File: src/rtl/cpu_types_pkg.sv
// Shared CPU types: word, RAM status and the RAM-port arbiter state.
package cpu_types_pkg;

   typedef logic [31:0] word_t;

   typedef enum logic [1:0] {FREE, BUSY, ACCESS, ERROR} ramstate_t;

   typedef enum logic [1:0] {IDLE, IGRANT, DGRANT} arb_state_t;

endpackage

File: src/rtl/memory_arbiter.sv
// Registered arbiter sharing the single RAM port between instruction fetch and
// data access; data has priority, a saturating counter bounds fetch starvation.
module memory_arbiter
   import cpu_types_pkg::*;
#(
   parameter int STARVE_MAX = 4
) (
   input  logic      CLK,
   input  logic      RST,
   input  logic      iREN,
   input  word_t     iaddr,
   output logic      iwait,
   output word_t     iload,
   input  logic      dREN,
   input  logic      dWEN,
   input  word_t     daddr,
   input  word_t     dstore,
   output logic      dwait,
   output word_t     dload,
   output logic      ramREN,
   output logic      ramWEN,
   output word_t     ramaddr,
   output word_t     ramstore,
   input  word_t     ramload,
   input  ramstate_t ramstate
);

   localparam logic [3:0] SMAX = 4'(STARVE_MAX);

   arb_state_t state_q, state_d;
   logic [3:0] starve_q, starve_d;
   logic       dreq, force_i;

   assign dreq    = dREN | dWEN;
   assign force_i = (starve_q == SMAX) && iREN;
   assign iload   = ramload;
   assign dload   = ramload;

   always_ff @(posedge CLK or posedge RST) begin
      if (RST) begin
         state_q  <= IDLE;
         starve_q <= 4'd0;
      end else begin
         state_q  <= state_d;
         starve_q <= starve_d;
      end
   end

   always_comb begin
      state_d  = state_q;
      starve_d = starve_q;
      iwait    = 1'b1;
      dwait    = 1'b1;
      ramREN   = 1'b0;
      ramWEN   = 1'b0;
      ramaddr  = '0;
      ramstore = '0;
      unique case (state_q)
         IDLE: begin
            if (dreq && !force_i)
               state_d = DGRANT;
            else if (iREN)
               state_d = IGRANT;
            if (!iREN)
               starve_d = 4'd0;
         end
         DGRANT: begin
            ramaddr  = daddr;
            ramstore = dstore;
            ramWEN   = dWEN;
            ramREN   = dREN & ~dWEN;
            // A withdrawn request abandons the grant without releasing dwait.
            if (!dreq) begin
               state_d = IDLE;
            end else if (ramstate == ACCESS) begin
               dwait   = 1'b0;
               state_d = IDLE;
               if (iREN && starve_q < SMAX)
                  starve_d = starve_q + 4'd1;
            end
         end
         IGRANT: begin
            ramaddr = iaddr;
            ramREN  = 1'b1;
            if (!iREN) begin
               state_d = IDLE;
            end else if (ramstate == ACCESS) begin
               iwait    = 1'b0;
               state_d  = IDLE;
               starve_d = 4'd0;
            end
         end
         default: state_d = IDLE;
      endcase
   end

endmodule

File: config.mk
export PLATFORM = asap7
export DESIGN_NAME = memory_arbiter
export DESIGN_NICKNAME = d
export VERILOG_FILES = /design/src/rtl/cpu_types_pkg.sv /design/src/rtl/memory_arbiter.sv
export SDC_FILE = /design/constraint.sdc
export NUM_CORES = 1
export LEC_CHECK = 0
export BUFFER_PORTS_ARGS = -buffer_cell BUFx2_ASAP7_75t_R
export CAP_MARGIN = 20
export CORE_MARGIN = 1
export CORE_UTILIZATION = 29
export CORNER = TC
export DETAILED_ROUTE_END_ITERATION = 6
export GPL_TIMING_DRIVEN = 0
export PLACE_DENSITY = 0.83
export SYNTH_ARGS = -nofsm -noshare
export SYNTH_HDL_FRONTEND = slang
export SYNTH_SLANG_ARGS = --single-unit
export TNS_END_PERCENT = 1
File: constraint.sdc
# times in ps, capacitances in fF
create_clock -name CLK -period 290 [get_ports CLK]
set_input_delay 29 -clock CLK [delete_from_list [all_inputs] [get_ports CLK]]
set_output_delay 29 -clock CLK [all_outputs]
set_load 10 [all_outputs]
* Word level (Yosys, flattened, before mapping) *
Index checks and enable logic that the tools add are counted.

storage, ports and cells
  flip-flop bits (word level) = 6
  input port bits = 135
  bits in latches = 0
  word-level logic and storage cells = 47
  bits in writable memories = 0
  memories = 0
  bits in read-only memories = 0
  output and inout bits = 132

cells by class
  multiplexer cells = 22
  multiply operators = 0
  add/sub/neg operators = 1
  shift-type cells = 0
  bitwise operators = 3
  divide/modulo/power cells = 0
  magnitude comparators = 1
  reductions and logical operators = 7
  equal/unequal tests = 11

operators by type and width
  cell                                                 count
  case mux 32 bit (2 select lines)                     1
  two-way mux 32 bit                                   1
  two-way mux 4 bit                                    6
  inequality test 2 bit, second input constant         6
  case mux 4 bit (3 select lines)                      1
  two-way mux 2 bit                                    5
  AND reduction 7 bit                                  1
  two-way mux 1 bit                                    6
  case mux 2 bit (3 select lines)                      1
  adder 4 x 1 -> 4 bit, second input constant          1
  equality test 2 bit, second input constant           2
  equality test 4 x 3 -> 1 bit, second input constant  1
  < comparator 4 x 3 -> 1 bit, second input constant   1
  logical AND 1 bit                                    3
  inequality test 3 bit, second input constant         1
  nonzero test 3 bit                                   1
  equality test 2 x 1 -> 1 bit, second input constant  1
  logical NOT 2 bit                                    1
  case mux 1 bit (2 select lines)                      1
  AND 1 bit                                            1
  logical NOT 1 bit                                    1
  NOT 1 bit                                            1
  bitwise OR 1 bit                                     1

* Logic depth before layout (Yosys ltp) *
Gate-level depths: netlist of the first run.

  depth in word-level cells = 6
  mapped depth = 6
  mapped depth without buffers = 5

* Worst setup path before layout of the first run *
OpenSTA, ideal clock, no wires.

  path kind = reg2out
  start = register state_q[0]
  end = output port ramaddr[0]
  required time = 261.0 ps
  arrival = 219.3 ps
  setup slack = 41.7 ps
  stages on the path, launching flop included = 6
  path buffers = 2
  cell sequence = DFFASRHQNx1 > BUFx6f > INVx1 > AND2x2 > BUFx2 > AO22x1

on the way
  word-level cells in the longest chain between the ends = 2
  elaborated cells on any way between the ends = 3
  classes of those cells = eq/ne (2); mux (1)

RTL lines
  item                                                                        RTL line              source
  start: declaration                                                          memory_arbiter.sv:30  arb_state_t state_q, state_d;
  start signal: assignment                                                    memory_arbiter.sv:44  state_q <= state_d;
  equality test 2 x 1 -> 1 bit / equality test 2 bit (equally long branches)  memory_arbiter.sv:58  unique case (state_q)
  case mux 32 bit (2 select lines) (*)                                        memory_arbiter.sv:58
  end: declaration                                                            memory_arbiter.sv:22  output word_t ramaddr,

Every way passes the cells marked *; elsewhere a longest branch is shown, timed or not.

* Worst setup path after layout of the first run *
  start = register state_q[0]
  end = output port ramaddr[22]

Same word-level chain as after synthesis.

==> results of run 1 <==
cells by family (layout without fill, tap and decap cells):
family / Yosys count / count (layout) / synth area share
AOI/OAI and AO/OA: 40 / 40 / 0.273
buffers and inverters: 85 / 324 / 0.327
DFF: 6 / 6 / 0.122
other: 1 / 6 / 0.00235
and+or+nand+nor: 57 / 57 / 0.276
power breakdown:
part | total (mW) | switching (mW) | internal, mW | leakage [nW]
Sequential | 0.0340 | 0.00725 | 0.0268 | 0.940
Clock | 0.0195 | 0.00905 | 0.0105 | 0.205
Combinational | 0.520 | 0.355 | 0.165 | 32.6
Total | 0.574 | 0.372 | 0.202 | 33.7
layer usage:
metal	part of all wire	up-vias	wire, microns	track usage
M7	0	-	0	0
M6	0	0	0	0
M5	0.15	0	142	0.0749
M4	0.18	164	172	0.0661
M3	0.39	316	363	0.189
M2	0.27	1251	252	0.191
M1	-	1080	-	-
sequential cells by signal (all words and copies together) (netlist names):
signal and count:
starve_q 4, state_q 2
worst max-delay path, stage by stage, from the launching register on:
cell	delay (ps)
DFFASRHQNx1	59
BUFx6f	27
INVx2	15
AND2x2	30
BUFx3	27
AO22x1	28
BUFx4f	28
timing repair:
item	in CTS	in global routing
hold endpoints to repair	0	0
gates cloned	0	0
endpoints found under the setup margin	30	30
gates resized for setup	31	8
hold buffers	0	0
setup buffers	2	0
layout by cell type, fill, tap and decap left out, drive strengths merged:
master,n
AND2,6
AND3,33
AND4,1
AO21,1
AO22,32
AOI21,2
BUF,316
DFFASRHQN,6
INV,8
NAND2,7
NOR2,3
OA21,2
OA211,1
OAI21,2
OR3,5
OR4,2
TIEHI,6
cell type report:
| cell class | count | area [sq um] | share of cell area |
|---|---|---|---|
| Buffer | 77 | 5.76 | 0.149 |
| Inverter | 8 | 0.408 | 0.0106 |
| Multi-Input combinational cell | 97 | 10.2 | 0.264 |
| Clock buffer | 3 | 0.219 | 0.00565 |
| Timing Repair Buffer | 236 | 17.8 | 0.461 |
| Tie cell | 6 | 0.262 | 0.00678 |
| Sequential cell | 6 | 2.27 | 0.0588 |
| Tap cell | 58 | 1.69 | 0.0437 |
per-stage QoR:
| stage | worst slack [ps] | hold WS [ps] |
|---|---|---|
| 6_report | 7.55 | 1.10 |
| 5_1_grt | -3.07 | 2.08 |
| 4_1_cts | 4.35 | 1.28 |
| 3_5_place_dp | 28.1 | 42.0 |
| 3_3_place_gp | 29.2 | 40.6 |
| 2_1_floorplan | 41.7 | 20.5 |
worst paths after layout:
check                                          end  slack, ps  depth (start not counted)
setup / recovery                       ramaddr[22]          8                          6
min in group CLK            state_q[1]$_DFFE_PP0P_         26                          3
hold reg to reg            starve_q[3]$_DFFE_PP0P_         59                          1
max in group asynchronous   state_q[0]$_DFFE_PP0P_        275                          2
hold / removal             starve_q[3]$_DFFE_PP0P_          1                          2
setup reg to reg           starve_q[2]$_DFFE_PP0P_         44                          6
==> impl_metrics.tcl, run 1 <==
set metrics [dict create \
    overall_routing_resource_usage 0.105 \
    synth.distinct_cells 20 \
    timing.final.hold_violations 0 \
    gr-total-overflow 0 \
    post_drt_via_cell_ratio 5.73 \
    postSynthCellCount 189 \
    drt.antenna.violating_nets 0 \
    path_class "register to primary output" \
    power_per_cell_area_nw_per_um2 14800 \
    gpl.final_weighted_congestion 0.551 \
    fmax_mhz 3540 \
    layout.core_utilization 0.622 \
    synth_top_cell_by_area "BUFx2" \
    rsz0062_at_grt "yes" \
    clk_pin_slew_worst_paths_ps 13 \
    die_w_microns 10.0 \
    drt_pass1_iterations 2 \
    clock_tree_from_tritoncts "done" \
    maximum_clock_path_buffer_count 2 \
    drt-initial-drc-count 31 \
    area_growth_syn_to_layout_pct 108 \
    layout_cell_share_with_drive_strength_beyond_1 0.760 \
    fin_tns_setup_ps 0 \
    top_level_ports 267 \
    max-cap-violations 0 \
    startpoint "state_q[0]$_DFFE_PP0P_" \
    tritoncts.num_buffers 3 \
    synth.most_common_cell "BUFx2" \
    synth_commonest_cells "76 x BUFx2, 33 x AND3x1, 32 x AO22x1" \
    cp_max_fo 10 \
    startpoint_type "register" \
    grt_max_degree 11 \
    synth_async_sr_flop_share 1.00 \
    core_sq_um 62.2 \
    insertion_delay_ps 36 \
    final_max_slew_viol_count 0 \
    placement.io_buffers 234 \
    finish.cell_count_without_fillers 491 \
    first_global_vias 2778 \
    synth.cell_area_sq_um 18.6 \
    routed-via-count 2811 \
    finalSetupViolCount 0 \
    fp.dieArea_sq_um 100 \
    placed_cell_area_sq_um 37.6 \
    synth_area_leaders "BUFx2 30%, AO22x1 23%, AND3x1 16%" \
    yosys_register_bits 6 \
    drt-total-wl_microns 931 \
    slew_headroom 0.827 \
    clock-root-buffer "BUFx2" \
    reg2reg_from "state_q[1]$_DFFE_PP0P_" \
    place.detailed.hpwl_microns 839 \
    period_needed_ps 282 \
    critPathCaptureType "primary output" \
    sink_count_of_the_clock_tree 6 \
    crit_arrival_ps 253 \
    synth_top_flop_cell "DFFASRHQNx1" \
    power.total_mw 0.574 \
    leakage_nw 33.7 \
    worst_ep_required_time_ps 261 \
    grt_pass1_wl_microns 1350 \
    synth_top_cell_area_share 0.298 \
    post_synth.cell_area_avg_sq_um 0.0985 \
    number_of_design_rule_violations_left_after_detail_routing 0 \
    vdd_ir_drop_max_mv 2.18 \
    worst_hold_path_type "input port to async pin" \
    wire_per_inst_microns 1.90 \
    final_min_period_over_clock_period 0.974 \
    final.setup_skew_ps 1.77 \
    run_status "completed" \
    yosysWarnings 1 \
    num_antenna_cells 0 \
    tightest_slew_ps 55.4 \
    initial_core_util 0.300 \
    fin_nets 570 \
    final_cell_area_sq_um 38.7 \
    row_count 29 \
    dpl.cell_count 486 \
    cts_max_level 1 \
    die_height_microns 10.0 \
    fillerInstances 359 \
    synth_seq_area_share 0.122 \
]
Note: power is estimated with default switching activity, not from simulation.
==> run 2, diff against run 1 <==
--- a/config.mk
+++ b/config.mk
@@ -8,3 +8,3 @@
 export BUFFER_PORTS_ARGS = -buffer_cell BUFx2_ASAP7_75t_R
-export CAP_MARGIN = 20
+export CAP_MARGIN = 40
 export CORE_MARGIN = 1
--- a/constraint.sdc
+++ b/constraint.sdc
@@ -4,2 +4,2 @@
 set_output_delay 29 -clock CLK [all_outputs]
-set_load 10 [all_outputs]
+set_load 0.5 [all_outputs]
==> impl_metrics.tcl, run 2 (same netlist as run 1, synthesis figures left out) <==
set metrics [dict create \
    run_status "completed" \
    clk_pin_slew_worst_paths_ps 13 \
    power.total_mw 0.291 \
    largestRegisters "starve_q x4, state_q x2" \
    crit_arrival_ps 246 \
    tritoncts.num_buffers 3 \
    finalSetupViolCount 0 \
    number_of_design_rule_violations_left_after_detail_routing 0 \
    die_w_microns 10.0 \
    place_worst_setup_slack_ps 43.6 \
    row_count 29 \
    clock_tree_from_tritoncts "done" \
    leakage_nw 31.8 \
    vdd_ir_drop_max_mv 1.70 \
    gpl.final_weighted_congestion 0.551 \
    fmax_mhz 3640 \
    tightest_slew_ps 54.7 \
    worst_hold_path_type "input port to async pin" \
    insertion_delay_ps 36 \
    rsz0062_at_grt "no" \
    initial_core_util 0.300 \
    die_height_microns 10.0 \
    critPathCaptureType "primary output" \
    path_class "register to primary output" \
    layout_cell_share_with_drive_strength_beyond_1 0.759 \
    grt_max_degree 11 \
    sink_count_of_the_clock_tree 6 \
    drt_pass1_iterations 2 \
    cts_max_level 1 \
    drt-initial-drc-count 30 \
    final_max_slew_viol_count 0 \
    multi_input_comb_area_sq_um 10.2 \
    drt-total-wl_microns 918 \
    core_sq_um 62.2 \
    routed-via-count 2801 \
    maximum_clock_path_buffer_count 2 \
    startpoint_type "register" \
    final_critical_path_setup_slack_ps 15.4 \
    drt.antenna.violating_nets 0 \
    top_level_ports 267 \
    worst_ep_required_time_ps 261 \
    fin_nets 569 \
    fp.dieArea_sq_um 100 \
    fillerInstances 367 \
    period_needed_ps 275 \
    register_area_sq_um 2.27 \
    post_drt_via_cell_ratio 5.72 \
    first_global_vias 2755 \
    overall_routing_resource_usage 0.104 \
    power_per_cell_area_nw_per_um2 7680 \
    area_growth_syn_to_layout_pct 104 \
    slew_headroom 0.829 \
    top_register "starve_q" \
    placement.io_buffers 234 \
    place.detailed.hpwl_microns 839 \
    most_frequent_cells_in_the_layout "313 x BUFx2, 33 x AND3x1, 32 x AO22x1" \
    cts_hold_repair.buffers 0 \
    fin_tns_setup_ps 0 \
    worst_hold_slack_after_final_layout_ps 1.18 \
    clock-root-buffer "BUFx2" \
    max-cap-violations 0 \
    mostFrequentLayoutCell "BUFx2" \
    final_min_period_over_clock_period 0.947 \
    timing.final.hold_violations 0 \
    largest_register_ffs 4 \
    num_antenna_cells 0 \
    grt_pass1_wl_microns 1340 \
    cp_max_fo 10 \
    wire_per_inst_microns 1.87 \
    final.setup_skew_ps 1.68 \
    gr-total-overflow 0 \
]
[run 2: report_power, final]
group	internal (mW)	leakage [nW]	total [mW]	switching (mW)
Sequential	0.0268	0.940	0.0340	0.00721
Combinational	0.145	30.7	0.237	0.0928
Clock	0.0105	0.205	0.0196	0.00911
Total	0.182	31.8	0.291	0.109
[run 2: what timing repair did]
action / CTS / global route
gates resized for setup: 0 / 1
setup buffers: 0 / 1
setup endpoints to repair: 0 / 27
[run 2: routing by layer]
layer | wire (microns) | GRT usage
M5 | 140 | 0.0753
M7 | 0 | 0
M2 | 252 | 0.189
M6 | 0 | 0
M4 | 168 | 0.0649
M3 | 357 | 0.186
[run 2: cell type report]
class                   count  share of cell area
flip-flops and latches      6              0.0600
plain buffers              77               0.150
repair buffers            235               0.452
inverters                   8              0.0108
well taps                  58              0.0446
multi-input cells          97               0.270
tie cells                   6             0.00692
clock buffers               3             0.00577
[run 2: final timing paths]
kind,start,depth (start not counted),slack (ps),to
worst max-delay path,state_q[1]$_DFFE_PP0P_,5,15,ramaddr[4]
worst min-delay path,RST,2,1,starve_q[3]$_DFFE_PP0P_
worst max register to register,state_q[1]$_DFFE_PP0P_,5,53,starve_q[2]$_DFFE_PP0P_
worst min register to register,starve_q[3]$_DFFE_PP0P_,1,59,starve_q[3]$_DFFE_PP0P_
max in group asynchronous,RST,2,275,state_q[0]$_DFFE_PP0P_
min in group CLK,dWEN,3,26,state_q[1]$_DFFE_PP0P_
[run 2: metrics by stage]
| stage | cells | cell area [sq um] | utilization |
|---|---|---|---|
| after floorplan | 194 | 18.8 | - |
| after global placement | 486 | 37.6 | 0.605 |
| after detailed placement | 486 | 37.6 | 0.605 |
| after CTS | 489 | 37.8 | 0.608 |
| after global routing | 490 | 37.9 | 0.610 |
| final | 490 | 37.9 | 0.610 |
[run 2: critical path: stages, from the launching register on]
cell and delay, ps:
DFFASRHQNx1 71, INVx4 23, AND2x2 34, BUFx2 32, AO22x1 29, BUFx2 19
